[config.mk]
export PLATFORM = ihp-sg13g2
export DESIGN_NAME = mem_port_arbiter
export DESIGN_NICKNAME = d
export VERILOG_FILES = /design/src/rtl/mem_port_arbiter.sv
export SDC_FILE = /design/constraint.sdc
export NUM_CORES = 1
export LEC_CHECK = 0
export BUFFER_PORTS_ARGS = -buffer_cell sg13g2_buf_2
export CAP_MARGIN = 30
export CORE_AREA = 25 25 185 188
export CTS_BUF_LIST = sg13g2_buf_4 sg13g2_buf_8 sg13g2_buf_16
export CTS_CLUSTER_DIAMETER = 40
export DETAILED_ROUTE_END_ITERATION = 7
export DIE_AREA = 0 0 210 213
export GPL_ROUTABILITY_DRIVEN = 0
export PLACE_DENSITY_LB_ADDON = 0.05
export REMOVE_ABC_BUFFERS = 1
export SYNTH_ARGS = -nofsm -noshare
export SYNTH_HDL_FRONTEND = slang
export SYNTH_SLANG_ARGS = --single-unit
[constraint.sdc]
create_clock -name clk -period 3.8 [get_ports clk]
set_input_delay 0.19 -clock clk [delete_from_list [all_inputs] [get_ports clk]]
set_output_delay 0.19 -clock clk [all_outputs]
set_load 0.05 [all_outputs]
[src/rtl/mem_port_arbiter.sv]
// mem_port_arbiter: one-outstanding arbiter sharing a single memory port between fetch and data, data first with fetch anti-starvation and a response timeout.
module mem_port_arbiter #(
  parameter int STARVE_LIMIT = 4,
  parameter int TIMEOUT      = 16
) (
  input  logic        clk,
  input  logic        reset,
  input  logic        if_req,
  input  logic [31:0] if_addr,
  output logic        if_gnt,
  output logic        if_rvalid,
  output logic [31:0] if_rdata,
  input  logic        d_req,
  input  logic        d_we,
  input  logic [31:0] d_addr,
  input  logic [31:0] d_wdata,
  output logic        d_gnt,
  output logic        d_rvalid,
  output logic [31:0] d_rdata,
  output logic        bus_err,
  output logic        mem_req,
  output logic        mem_we,
  output logic [31:0] mem_addr,
  output logic [31:0] mem_wdata,
  input  logic        mem_ack,
  input  logic        mem_rvalid,
  input  logic [31:0] mem_rdata
);
  localparam int SW = $clog2(STARVE_LIMIT + 1);
  localparam int TW = $clog2(TIMEOUT);
  localparam logic [SW-1:0] SL = SW'(STARVE_LIMIT);
  localparam logic [TW-1:0] TM = TW'(TIMEOUT - 1);
  typedef enum logic [1:0] {IDLE, REQ, RESP} state_t;
  state_t        state_q, state_d;
  logic          owner_q, owner_d;
  logic [SW-1:0] starve_q, starve_d;
  logic [TW-1:0] tmo_q, tmo_d;
  logic          mem_req_q, mem_req_d, mem_we_q, mem_we_d;
  logic [31:0]   mem_addr_q, mem_addr_d, mem_wdata_q, mem_wdata_d;
  logic          if_rvalid_q, if_rvalid_d, d_rvalid_q, d_rvalid_d, bus_err_q, bus_err_d;
  logic [31:0]   if_rdata_q, if_rdata_d, d_rdata_q, d_rdata_d;
  logic          idle, d_win, rd_done, done, tmo_hit, fin;
  always_comb begin
    idle     = state_q == IDLE;
    d_win    = d_req && !(if_req && starve_q == SL);
    d_gnt    = idle && d_win;
    if_gnt   = idle && if_req && !d_win;
    rd_done  = mem_rvalid && !mem_we_q && (state_q == RESP || (state_q == REQ && mem_ack));
    done     = rd_done || (state_q == REQ && mem_ack && mem_we_q);
    tmo_hit  = !idle && tmo_q == TM && !done;
    fin      = done || tmo_hit;
    state_d     = state_q;
    owner_d     = owner_q;
    starve_d    = starve_q;
    tmo_d       = idle ? tmo_q : tmo_q + 1'b1;
    mem_req_d   = (state_q == REQ && (mem_ack || tmo_hit)) ? 1'b0 : mem_req_q;
    mem_we_d    = mem_we_q;
    mem_addr_d  = mem_addr_q;
    mem_wdata_d = mem_wdata_q;
    if (d_gnt || if_gnt) begin
      state_d     = REQ;
      owner_d     = d_gnt;
      tmo_d       = '0;
      mem_req_d   = 1'b1;
      mem_we_d    = d_gnt && d_we;
      mem_addr_d  = d_gnt ? d_addr : if_addr;
      mem_wdata_d = d_gnt ? d_wdata : 32'h0;
      starve_d    = (d_gnt && if_req) ? ((starve_q == SL) ? starve_q : starve_q + 1'b1) : '0;
    end
    else if (fin)
      state_d = IDLE;
    else if (state_q == REQ && mem_ack)
      state_d = RESP;
    // rdata registers hold between completions; a failed or store completion returns 0
    if_rvalid_d = fin && !owner_q;
    d_rvalid_d  = fin && owner_q;
    bus_err_d   = tmo_hit;
    if_rdata_d  = (fin && !owner_q) ? (rd_done ? mem_rdata : 32'h0) : if_rdata_q;
    d_rdata_d   = (fin && owner_q) ? (rd_done ? mem_rdata : 32'h0) : d_rdata_q;
  end
  always_ff @(posedge clk or posedge reset) begin
    if (reset) begin
      state_q     <= IDLE;
      owner_q     <= 1'b0;
      starve_q    <= '0;
      tmo_q       <= '0;
      mem_req_q   <= 1'b0;
      mem_we_q    <= 1'b0;
      mem_addr_q  <= 32'h0;
      mem_wdata_q <= 32'h0;
      if_rvalid_q <= 1'b0;
      d_rvalid_q  <= 1'b0;
      bus_err_q   <= 1'b0;
      if_rdata_q  <= 32'h0;
      d_rdata_q   <= 32'h0;
    end else begin
      state_q     <= state_d;
      owner_q     <= owner_d;
      starve_q    <= starve_d;
      tmo_q       <= tmo_d;
      mem_req_q   <= mem_req_d;
      mem_we_q    <= mem_we_d;
      mem_addr_q  <= mem_addr_d;
      mem_wdata_q <= mem_wdata_d;
      if_rvalid_q <= if_rvalid_d;
      d_rvalid_q  <= d_rvalid_d;
      bus_err_q   <= bus_err_d;
      if_rdata_q  <= if_rdata_d;
      d_rdata_q   <= d_rdata_d;
    end
  end
  assign mem_req   = mem_req_q;
  assign mem_we    = mem_we_q;
  assign mem_addr  = mem_addr_q;
  assign mem_wdata = mem_wdata_q;
  assign if_rvalid = if_rvalid_q;
  assign d_rvalid  = d_rvalid_q;
  assign bus_err   = bus_err_q;
  assign if_rdata  = if_rdata_q;
  assign d_rdata   = d_rdata_q;
endmodule

* Word-level counts from Yosys, hierarchy flattened *
Index checks and enable logic that the tools add are counted.

operators by class
  add/subtract/negate cells = 2
  equal/unequal tests = 6
  multiplexer cells = 12
  reduce and logical (&&, ||, !) cells = 31

operators with widths
  kind                                                                     number
  32-bit 2-to-1 mux                                                        3
  1-bit logical AND                                                        16
  4-bit 2-to-1 mux                                                         2
  1-bit zero test                                                          6
  2-bit 2-to-1 mux                                                         3
  3-bit 2-to-1 mux                                                         2
  1-bit logical OR                                                         5
  4-bit by 1-bit adder with 4-bit output, second input constant            1
  4-bit equality test, second input constant                               1
  3-bit by 1-bit adder with 3-bit output, second input constant            1
  3-bit equality test, second input constant                               1
  3-bit nonzero test                                                       1
  2-bit by 1-bit equality test with 1-bit output, second input constant    1
  2-bit equality test, second input constant                               1
  2-bit zero test                                                          1
  1-bit 2-to-1 mux                                                         2
  2-bit by 1-bit inequality test with 1-bit output, second input constant  1
  2-bit inequality test, second input constant                             1
  2-bit AND reduction                                                      1
  2-bit nonzero test                                                       1

word-level totals
  bits in registers = 143
  bits of input ports = 135
  output and inout port bits = 135
  word-level logic and storage cells = 64

* Longest topological paths before layout *
Gate-level depths: netlist of the first run.

  depth after elaboration = 11
  depth in mapped cells = 9
  depth with buffers taken out = 4

* Worst setup path before layout of the first run *
OpenSTA, ideal clock, no wires.

  path kind = flip-flop to output port
  start = register state_q[0]
  end = output if_gnt
  arrival time = 0.937 ns
  required time = 3.610 ns
  setup slack = 2.673 ns
  cell stages (with the launch flop) = 7
  path buffers = 3
  path through = dfrbpq_1 > buf_8 > nor2_1 > nand2_1 > buf_1 > buf_2 > nor2_1

between the ends
  cells in the longest elaborated chain, start to end = 3

ends and longest elaborated chain
  item                            line  source
  start, declared                 34    state_t state_q, state_d;
  start signal, assigned          97    state_q <= state_d;
  2-bit zero test                 44    idle = state_q == IDLE;
  1-bit logical AND (2 in a row)  47    if_gnt = idle && if_req && !d_win;
  end, declared                   10    output logic if_gnt,

No other way between the ends.

* Final worst setup path of the first run *
  start = register state_q[1]
  end = register if_rdata_q[0] (netlist: if_rdata[0])

between the ends
  cells in the longest elaborated chain, start to end = 9
  elaborated cells between the ends (all ways) = 15
  those cells by class = 2 x eq/ne; 1 x mux; 12 x reduce/logical

ends and longest elaborated chain
  item                                            line    source
  2-bit by 1-bit equality test with 1-bit output  48, 49
  1-bit logical AND                               48, 49
  1-bit logical OR                                48      rd_done = mem_rvalid && !mem_we_q && (state_q == RESP || (state_q == REQ && mem_ack));
  1-bit logical AND                               48
  1-bit logical OR                                49      done = rd_done || (state_q == REQ && mem_ack && mem_we_q);
  1-bit zero test                                 50      tmo_hit = !idle && tmo_q == TM && !done;
  1-bit logical AND                               50
  1-bit logical OR                                51      fin = done || tmo_hit;
  1-bit logical AND                               78      if_rdata_d = (fin && !owner_q) ? (rd_done ? mem_rdata : 32'h0) : if_rdata_q;
  end signal, assigned                            108     if_rdata_q <= if_rdata_d;
  end, declared                                   41      logic [31:0] if_rdata_q, if_rdata_d, d_rdata_q, d_rdata_d;

Several ways; a longest one is shown, not always the timed one.
A chain may end at the register's enable or synchronous reset.

==> results.md, run 1 <==
* Status: complete, but fails checks
* Failing checks: fanout limit
* Total die area at 44700 µm²
* Top post-synthesis cells by count: nor3_1, dfrbpq_1, inv_1
* RSZ-0062 raised after global routing: no
* Area delta synth->final at 33.5%
* Leakage at 0.640 µW
* Period utilization at 39.3%
* Root Buffer: buf_8
* Clock Pin Slew Worst Setup and Hold Paths at 0.02 ns
* Pwr per Cell Area at 439 nW/µm²
* Antenna fix cells at 0
* First-pass GRT wire length at 49300 µm
* Final TNS setup at 0 ns
* Core area at 25300 µm²
* Via count at 6830
* Critical Path RT at 4.04 ns
* Crit path max fanout at 8
* Rel. slew slack at 90.2%
* Initial antenna violation count at 0
* Flops & latches, synth at 143
* Total power at 7520 µW
* Fin crit period at 1.49 ns
* Min-Delay Path Class: input pin to flop
* Max stage delay on crit path at 0.21 ns
* Final non-filler cell total at 1155
* Post-synthesis sequential area ratio at 54.6%
* Post-synth top area cell: dfrbpq_1
* Largest net degree at the start of global routing at 17
* CTS buffer count at 49
* CTS tree: done
* Top cells by area, synth: dfrbpq_1, nor3_1, a22oi_1, o21ai_1, inv_1
* I/O pin total at 270
* Initial DRC Count at 536
* CTS H-tree depth at 5
* Ys Warns at 1
* DRT Pass-1 Iters at 5
* Total grt overflow at 0
* Hold Fails Final Rpt at 0
* Max-fanout violation count at 1
* CP arrival at 1.73 ns
* Most common cell in the synthesized netlist: nor3_1
* Max Buffers Root-to-Sink at 3
* Unique masters post-synth at 28
* Drt total wl at 33600 µm
* Tap cell count at 0
* Share of layout cells above drive strength 1 at 27.8%
* Fin. max-slew vios at 0
* Post-Syn Area at 12800 µm²
* Worst slew pin tran at 0.246 ns
* Setup Viol. Count Final at 0
* Die span in y at 213 µm
* Post_cts resized at 0
* CP startpoint kind: flop
* Via density at 5.91
* # rows at 42
* Maximum vdd drop at 10.9 mV
* Port bufs at 269
* Max-cap violation count at 0
* Nets at 1277
* Setup CP Type: flop to flop
* Vias in the first global route at 6848
* Routed WL per cell at 29.1 µm
* Antenna-violating nets left at 0
* Post-synth top area share at 54.6%
* Synth Flop Type: dfrbpq_1
* Post-synthesis instance total at 756
* Total track usage at 9.64%
* Post-CTS setup buffers at 0
* Dpl cells at 1059
* Reg2Reg Setup Slack at 2.31 ns
* Cts hold-fix bufs at 22
* Slowest cell on crit path: buf_1
* Most frequent CP cell: buf_1
* Initial Util at 50.8%
* DPL Wire Length at 26600 µm
* Crit-path cells: buf_1, nor2b_1, mux2_1, buf_1, buf_1, buf_1, a22oi_1, o21ai_1
* DRC at 0
* CTS sink cnt at 143
* Worst Skew at 0.00536 ns
* Die width at 210 µm
* Mean Syn Cell Area at 17.0 µm²
* Critical path endpoint category: flop
* FMAX at 0.670 GHz
* Clock Latency Late Sink at 0.37 ns
## worst paths after layout
check / depth (start not counted) / end / start
min in group asynchronous: 2 / d_rdata[25]$_DFFE_PP0P_ / reset
hold reg to reg: 2 / mem_addr[3]$_DFFE_PP0P_ / mem_addr[3]$_DFFE_PP0P_
max in group asynchronous: 6 / mem_wdata[26]$_DFFE_PP0P_ / reset
setup reg to reg: 8 / if_rdata[0]$_DFFE_PP0P_ / state_q[1]$_DFFE_PP0P_
setup / recovery: 8 / if_rdata[0]$_DFFE_PP0P_ / state_q[1]$_DFFE_PP0P_
hold / removal: 2 / mem_wdata[9]$_DFFE_PP0P_ / d_wdata[9]
## kinds of logic after synthesis
logic type | after synthesis | synth area share, %
xor gates and xnor gates | 3 | 0.339
and+or+nand+nor | 267 | 18.6
AOI/OAI and AO/OA | 178 | 14.6
DFF | 143 | 54.6
buffers and inverters | 164 | 11.8
muxes | 1 | 0.141
## worst max-delay path: cells and delay by family (launching register included)
family | cells | cell delay [ns]
muxes | 1 | 0.18
and+or+nand+nor | 1 | 0.10
DFF | 1 | 0.20
buffers and inverters | 4 | 0.71
AOI/OAI and AO/OA | 2 | 0.16
## registers in the layout, summed over array words and instances, names as in the netlist
signal,count
if_rvalid,1
d_rvalid,1
owner_q,1
starve_q,3
mem_req,1
d_rdata,32
mem_wdata,32
state_q,2
mem_we,1
tmo_q,4
mem_addr,32
bus_err,1
if_rdata,32
## layout by cell type, fill, tap and decap left out, drive strengths merged, types with 2 or more instances in the layout
master	instances
xor2	3
a21oi	5
dfrbpq	143
and2	35
nand2b	5
inv	110
nand2	8
a22oi	65
o21ai	70
nand3	2
nor2b	6
buf	421
dlygate4sd3	32
and3	10
nor2	45
a21o	38
nand3b	2
nor3	151
## final cells by class
class,count,area [µm²]
Fill cell,1239,8160
Sequential cell,143,7010
Multi-Input combinational cell,449,4320
Timing Repair Buffer,404,3710
Clock buffer,49,1500
Inverter,95,517
Clock inverter,15,81.6
## per-layer routing
metal   global-route usage [%]  vias up  routed length, µm
Metal2                    24.1     3188              17700
Metal5                       0        -                  0
Metal3                    15.4      169              14900
Metal1                       -     3473                  -
Metal4                       0        0                948
## power by group
| group | internal (µW) | total (µW) | switching [µW] |
|---|---|---|---|
| logic | 841 | 2660 | 1820 |
| registers | 2800 | 3060 | 260 |
| clock network | 1260 | 1800 | 544 |
## through the flow
step / utilization [%] / instance area, µm² / hold slack [ns] / setup WS (ns)
5_1_grt: 67.7 / 17100 / 0.00305 / 2.08
3_5_place_dp: 59.4 / 15000 / 0.298 / 2.27
3_3_place_gp: 59.4 / 15000 / 0.300 / 2.33
2_1_floorplan: - / 11800 / 0.288 / 0.963
4_1_cts: 67.1 / 17000 / 0.000287 / 2.29
6_report: 67.7 / 17100 / 0.0223 / 2.31
Note: power is estimated with default switching activity, not from simulation.
==> run 2, diff against run 1 <==
==> constraint.sdc (replaced) <==
create_clock -name clk -period 1.6 [get_ports clk]
set_input_delay 0.08 -clock clk [delete_from_list [all_inputs] [get_ports clk]]
set_output_delay 0.08 -clock clk [all_outputs]
set_load 0.05 [all_outputs]
==> run 2 against run 1 <==
Effect of this change: the run still ends with fanout limit unresolved; via count is 9.5% higher; first-iteration DRC count is 11% higher; power is 150% higher; die area unchanged; sequential share of layout area down 4.1 points; global-route usage grew 1.0 points; count of clock-buffer cells in the layout stayed put; maximum frequency decreased by 1.9%; sequential power rose by 140%; worst hold slack got worse by 0.0021 ns; largest power group unchanged.
==> results.md, run 2 (synthesis results as in run 1) <==
* Final non-filler cell total at 1278 (was 1155)
* Max stage delay on crit path at 0.38 ns (was 0.21 ns)
* Area delta synth->final at 48.4% (was 33.5%)
* Initial DRC Count at 594 (was 536)
* Final TNS setup at 0 ns (unchanged)
* Routed WL per cell at 28.9 µm (was 29.1 µm)
* Setup CP Type: flop to flop (unchanged)
* Clock Latency Late Sink at 0.37 ns (about the same)
* Drt total wl at 37000 µm (was 33600 µm)
* Largest net degree at the start of global routing at 17 (unchanged)
* DRC at 0 (unchanged)
* Failing checks: fanout limit (unchanged)
* Max Buffers Root-to-Sink at 3 (unchanged)
* CTS sink cnt at 143 (unchanged)
* Status: complete, but fails checks (unchanged)
* Max-cap violation count at 0 (unchanged)
* Total track usage at 10.7% (was 9.64%)
* I/O pin total at 270 (unchanged)
* CP startpoint kind: flop (unchanged)
* Most frequent cells in the layout: buf_2, nor3_1, dfrbpq_1 (unchanged)
* Metal2 layer usage reported by global route at 27.1% (was 24.1%)
* Fin. max-slew vios at 0 (unchanged)
* Critical Path RT at 1.85 ns (was 4.04 ns)
* CP arrival at 1.77 ns (was 1.73 ns)
* Maximum vdd drop at 20.9 mV (was 10.9 mV)
* Crit path max fanout at 8 (unchanged)
* Via count at 7476 (was 6830)
* Antenna-violating nets left at 0 (unchanged)
* Max-fanout violation count at 1 (unchanged)
* Fillers at 1031 (was 1239)
* Grt Metal3 use at 16.2% (was 15.4%)
* Hold_ws at 0.0202 ns (was 0.0223 ns)
* Dpl cells at 1078 (was 1059)
* Core area at 25300 µm² (unchanged)
* DRT Pass-1 Iters at 5 (unchanged)
* Fin crit period at 1.52 ns (was 1.49 ns)
* Die span in y at 213 µm (unchanged)
* Port bufs at 269 (unchanged)
* First-pass GRT wire length at 54700 µm (was 49300 µm)
* Worst slew pin tran at 0.316 ns (was 0.246 ns)
* Pwr per Cell Area at 973 nW/µm² (was 439 nW/µm²)
* CTS buffer count at 49 (unchanged)
* Total grt overflow at 0 (unchanged)
* Rel. slew slack at 87.4% (was 90.2%)
* CTS tree: done (unchanged)
* CTS H-tree depth at 5 (unchanged)
* Crit-path cells: or2_2, buf_2, buf_1, buf_2, nor3_1, nor3_1, dlygate4sd3_1 (was buf_1, nor2b_1, mux2_1, buf_1, buf_1, buf_1, a22oi_1, o21ai_1)
* Die width at 210 µm (unchanged)
* Total die area at 44700 µm² (unchanged)
* Global routing usage on Metal4 at 0.579% (was 0%)
* Antenna fix cells at 0 (unchanged)
* Via density at 5.85 (was 5.91)
* Initial antenna violation count at 0 (unchanged)
* Leakage at 0.578 µW (was 0.640 µW)
* DPL Wire Length at 26800 µm (was 26600 µm)
* Share of layout cells above drive strength 1 at 27.7% (was 27.8%)
* Clock Pin Slew Worst Setup and Hold Paths at 0.02 ns (about the same)
* GRT busiest layer: Metal2 (unchanged)
* # rows at 42 (unchanged)
* Initial Util at 50.8% (unchanged)
* Setup WS post-layout at 0.0782 ns (was 2.31 ns)
* Period utilization at 95.1% (was 39.3%)
* FMAX at 0.657 GHz (was 0.670 GHz)
* Vias in the first global route at 7456 (was 6848)
* Setup Viol. Count Final at 0 (unchanged)
* Slowest cell on crit path: dlygate4sd3_1 (was buf_1)
* Root Buffer: buf_8 (unchanged)
* Hold Fails Final Rpt at 0 (unchanged)
* Tap cell count at 0 (unchanged)
* Critical path endpoint category: flop (unchanged)
* Worst Skew at 0.0138 ns (was 0.00536 ns)
* Most common cell after layout, fill and taps aside: buf_2 (unchanged)
* Worst slack, placed at 0.210 ns (was 2.27 ns)
* Nets at 1400 (was 1277)
* Min-Delay Path Class: input pin to flop (unchanged)
==> run 2: cell types whose count changed in the layout (fill, tap and decap cells not counted), moves of 2 or more <==
| cell | delta |
|---|---|
| nor2b_2 | +2 |
| buf_8 | +2 |
| dlygate4sd3_1 | +98 |
| buf_4 | +5 |
| buf_2 | +19 |
| nor2_1 | -2 |
| nor2_2 | +2 |
| nor2b_1 | -2 |
==> run 2: metrics by stage <==
stage	total power (µW)	utilization [%]	instance area [µm²]
6_report	18500	75.3	19100
5_1_grt	19400	75.3	19100
4_1_cts	18400	75.0	19000
3_5_place_dp	13700	60.3	15300
3_3_place_gp	13500	60.3	15300
2_1_floorplan	11400	-	11800
==> run 2: timing repair <==
item	4_1_cts	5_1_grt
hold buffers	130	0
setup endpoints to repair	1	16
endpoints found under the hold margin	120	0
setup buffers	1	5
resized for setup	1	11
pin swaps	1	3
==> run 2: final cells by class <==
cell class / count / area [µm²] / share of cell area (%)
Sequential cell: 143 / 7010 / 36.8
Timing Repair Buffer: 527 / 5600 / 29.4
Multi-Input combinational cell: 449 / 4350 / 22.8
Clock buffer: 49 / 1500 / 7.89
Inverter: 95 / 517 / 2.71
Clock inverter: 15 / 81.6 / 0.429
==> run 2: power breakdown <==
part	switching, µW	internal (µW)	total (µW)
clock	1270	2990	4260
combinational	4490	2520	7010
sequential	625	6650	7280
total	6380	12200	18500
==> run 2: critical path: cells and delay by family, from the launching register on <==
family,cells,cell delay [ns]
buffers and inverters,4,0.81
and+or+nand+nor,3,0.41
DFF,1,0.19
==> run 2: metal layers <==
layer | vias to the layer above | wire [µm] | part of all wire (%)
Metal1 | 3728 | - | -
Metal2 | 3497 | 19800 | 54
Metal4 | 0 | 1560 | 4.2
Metal3 | 251 | 15600 | 42
Metal5 | - | 0 | 0
==> run 2: worst paths after layout <==
path	start	end	slack (ns)	depth (start not counted)
worst max-delay path	state_q[1]$_DFFE_PP0P_	mem_addr[13]$_DFFE_PP0P_	0.08	7
worst min-delay path	mem_rdata[8]	d_rdata[8]$_DFFE_PP0P_	0.02	5
worst max register to register	state_q[1]$_DFFE_PP0P_	mem_addr[13]$_DFFE_PP0P_	0.08	7
worst min register to register	mem_addr[29]$_DFFE_PP0P_	mem_addr[29]$_DFFE_PP0P_	0.30	2
max in group asynchronous	reset	d_rdata[20]$_DFFE_PP0P_	0.97	5
min in group asynchronous	reset	d_rdata[10]$_DFFE_PP0P_	0.16	3
==> run 3, diff against run 2 <==
--- a/config.mk
+++ b/config.mk
@@ -7,12 +7,13 @@
 export LEC_CHECK = 0
 export BUFFER_PORTS_ARGS = -buffer_cell sg13g2_buf_2
 export CAP_MARGIN = 30
-export CORE_AREA = 25 25 185 188
+export CORE_AREA = 35 35 195 198
 export CTS_BUF_LIST = sg13g2_buf_4 sg13g2_buf_8 sg13g2_buf_16
 export CTS_CLUSTER_DIAMETER = 40
 export DETAILED_ROUTE_END_ITERATION = 7
-export DIE_AREA = 0 0 210 213
+export DIE_AREA = 0 0 230 233
 export GPL_ROUTABILITY_DRIVEN = 0
+export MAX_ROUTING_LAYER = Metal4
 export PLACE_DENSITY_LB_ADDON = 0.05
 export REMOVE_ABC_BUFFERS = 1
 export SYNTH_ARGS = -nofsm -noshare
==> run 3 against run 2 <==
Effect of this change: the flow still finishes with violations (fanout limit); utilization fell by 0.56 points; maximum frequency barely moved; sequential share of layout area rose by 0.17 points; final cell count fell by 0.16%; count of clock-buffer cells in the layout did not move; worst setup slack improved by 0.00080 ns; sequential power fell by 0.5%; flip-flop and latch count did not move; global-route usage rose by 2.3 points; non-clock buffer count fell by 2; first-iteration DRC count fell by 13%; cell area fell by 0.45%; highest routed layer unchanged.
==> results.md, run 3 (synthesis results as in run 1) <==
* Status: complete, but fails checks (unchanged)
* Failing checks: fanout limit (unchanged)
* Die width at 230 µm (was 210 µm)
* Max stage delay on crit path at 0.41 ns (was 0.38 ns)
* Die span in y at 233 µm (was 213 µm)
* Slowest cell on crit path: dlygate4sd3_1 (unchanged)
* Pwr per Cell Area at 975 nW/µm² (was 973 nW/µm²)
* HP Start: mem_rdata[12] (was mem_rdata[8])
* Crit path max fanout at 8 (unchanged)
* DRC at 0 (unchanged)
* WHS Path Cells at 5 (unchanged)
* Fin crit period at 1.52 ns (about the same)
* Worst slack, placed at 0.220 ns (was 0.210 ns)
* RSZ-0062 raised after global routing: no
* Switching power total at 6420 µW (was 6380 µW)
* Total track usage at 13.0% (was 10.7%)
* DRT Pass-1 Iters at 4 (was 5)
* Drt total wl at 39200 µm (was 37000 µm)
* Crit-path cells: nor2b_1, a21o_2, buf_2, buf_2, nor3_1, nor3_1, dlygate4sd3_1 (was or2_2, buf_2, buf_1, buf_2, nor3_1, nor3_1, dlygate4sd3_1)
* Via count at 7554 (was 7476)
* Metal2 WL at 20300 µm (was 19800 µm)
* CP arrival at 1.77 ns (about the same)
* Max-fanout violation count at 1 (unchanged)
* # rows at 42 (unchanged)
* Switching share of total power at 34.7% (was 34.4%)
* Clock Latency Late Sink at 0.37 ns (about the same)
* First-pass GRT wire length at 57200 µm (was 54700 µm)
* Max-cap violation count at 0 (unchanged)
* Rel. slew slack at 83.2% (was 87.4%)
* Leakage at 0.579 µW (was 0.578 µW)
* Share of layout cells above drive strength 1 at 26.8% (was 27.7%)
* Most common cell after layout, fill and taps aside: buf_2 (unchanged)
* Most frequent cells in the layout: buf_2, nor3_1, dfrbpq_1 (unchanged)
* Total die area at 53600 µm² (was 44700 µm²)
* Maximum vdd drop at 9.40 mV (was 20.9 mV)
* Setup CP Type: flop to flop (unchanged)
* Fillers at 1077 (was 1031)
* CTS tree: done (unchanged)
* Period utilization at 95.1% (about the same)
* Critical Path RT at 1.85 ns (about the same)
* Port bufs at 269 (unchanged)
* Via density at 5.92 (was 5.85)
* Initial Util at 50.6% (was 50.8%)
* Flop pwr share at 39.1% (was 39.2%)
* Setup WS post-layout at 0.0790 ns (was 0.0782 ns)
* Routed WL per cell at 30.7 µm (was 28.9 µm)
* CP startpoint kind: flop (unchanged)
* Min-Delay Path Class: input pin to flop (unchanged)
* Clock Power Share at 23.0% (about the same)
* Nets at 1398 (was 1400)
* FMAX at 0.657 GHz (about the same)
* DPL Wire Length at 29600 µm (was 26800 µm)
* Critical path endpoint category: flop (unchanged)
* Area delta synth->final at 47.7% (was 48.4%)
* Vias in the first global route at 7674 (was 7456)
* Internal at 12100 µW (was 12200 µW)
* Largest net degree at the start of global routing at 17 (unchanged)
* CTS H-tree depth at 5 (unchanged)
* Metal4 Wirelength at 1850 µm (was 1560 µm)
* Core area at 25400 µm² (was 25300 µm²)
* WHS Endpoint: d_rdata[12]$_DFFE_PP0P_ (was d_rdata[8]$_DFFE_PP0P_)
* Capturing point of the worst reg2reg path: mem_addr[13]$_DFFE_PP0P_ (unchanged)
* Worst slew pin tran at 0.421 ns (was 0.316 ns)
* Setup Viol. Count Final at 0 (unchanged)
* CTS buffer count at 49 (unchanged)
* Antenna fix cells at 0 (unchanged)
* Root Buffer: buf_8 (unchanged)
* Reg2Reg Depth at 7 (unchanged)
* Clock Pin Slew Worst Setup and Hold Paths at 0.03 ns (was 0.02 ns)
* FF-to-FF Start: starve_q[2]$_DFFE_PP0P_ (was state_q[1]$_DFFE_PP0P_)
* Hold_ws at 0.0218 ns (was 0.0202 ns)
* Metal3 wire len at 17000 µm (was 15600 µm)
* I/O pin total at 270 (unchanged)
* Hold Fails Final Rpt at 0 (unchanged)
* Uppermost layer routed: Metal4 (unchanged)
* Initial DRC Count at 517 (was 594)
* Worst Skew at 0.00472 ns (was 0.0138 ns)
* Fin. max-slew vios at 0 (unchanged)
* Antenna-violating nets left at 0 (unchanged)
* Tap cell count at 0 (unchanged)
* CTS sink cnt at 143 (unchanged)
* Initial antenna violation count at 0 (unchanged)
* Max Buffers Root-to-Sink at 3 (unchanged)
* Reg2Reg Setup Slack at 0.08 ns (about the same)
* Total grt overflow at 0 (unchanged)
* Gate power share at 37.8% (about the same)
run 3: cell count changes in the layout (fill, tap and decap cells not counted), moves of 2 or more:
cell	change
nor2b_2	-2
buf_1	+8
nor2b_1	+2
dlygate4sd3_1	-2
buf_2	-6
run 3: worst max-delay path by stage:
stage | start | depth (start not counted) | endpoint | slack, ns
final | starve_q[2]$_DFFE_PP0P_ | 7 | mem_addr[13]$_DFFE_PP0P_ | 0.08
after global routing | starve_q[1]$_DFFE_PP0P_ | 6 | d_gnt | 0.005
after detailed placement | state_q[1]$_DFFE_PP0P_ | 7 | d_rdata[22]$_DFFE_PP0P_ | 0.22
after floorplan | reset | 1 | bus_err$_DFF_PP0_ | -1.13
after CTS | starve_q[1]$_DFFE_PP0P_ | 6 | d_gnt | 0.01
after global placement | state_q[1]$_DFFE_PP0P_ | 7 | if_rdata[0]$_DFFE_PP0P_ | 0.34
run 3: metal layers:
| layer | up-vias | GRT usage (%) |
|---|---|---|
| Metal4 | 0 | 0.558 |
| Metal3 | 285 | 14.6 |
| Metal2 | 3545 | 23.4 |
| Metal1 | 3724 | - |
| Metal5 | - | - |
run 3: area by class of cell:
| cell class | instances | area, µm² | share of cell area (%) |
|---|---|---|---|
| clock buffers | 49 | 1500 | 7.93 |
| clock inverters | 15 | 81.6 | 0.430 |
| inverters | 95 | 517 | 2.73 |
| multi-input cells | 449 | 4330 | 22.8 |
| flip-flops and latches | 143 | 7010 | 36.9 |
| repair buffers | 525 | 5530 | 29.1 |
run 3: critical path, delay by kind of cell, from the launching register on:
family                 cells  cell delay, ns
buffers and inverters      3            0.67
AND/OR/NAND/NOR            3            0.35
flip-flops                 1            0.22
AO/OA/AOI/OAI              1            0.16
run 3: repair_timing:
action,CTS,global route
setup buffers,0,5
endpoints found under the hold margin,109,0
hold buffers,128,0
resized for setup,0,9
setup endpoints to repair,0,12
run 3: stage by stage:
stage,instances,power (µW),utilization (%),area [µm²],setup TNS [ns]
floorplan,687,11400,-,11800,-224.99
global placement,1079,13600,60.0,15200,0
detailed placement,1079,13800,60.0,15200,0
CTS,1271,18500,74.5,18900,0
global route,1276,19300,74.7,19000,0
finish,1276,18500,74.7,19000,0
run 3: power by group through the flow:
| stage | clock (µW) | sequential (µW) | combinational (µW) |
|---|---|---|---|
| floorplan | 0 | 9250 | 2120 |
| global placement | 0 | 7210 | 6390 |
| detailed placement | 0 | 7260 | 6520 |
| CTS | 4290 | 7240 | 6930 |
| global route | 4470 | 7350 | 7510 |
| finish | 4260 | 7240 | 6990 |
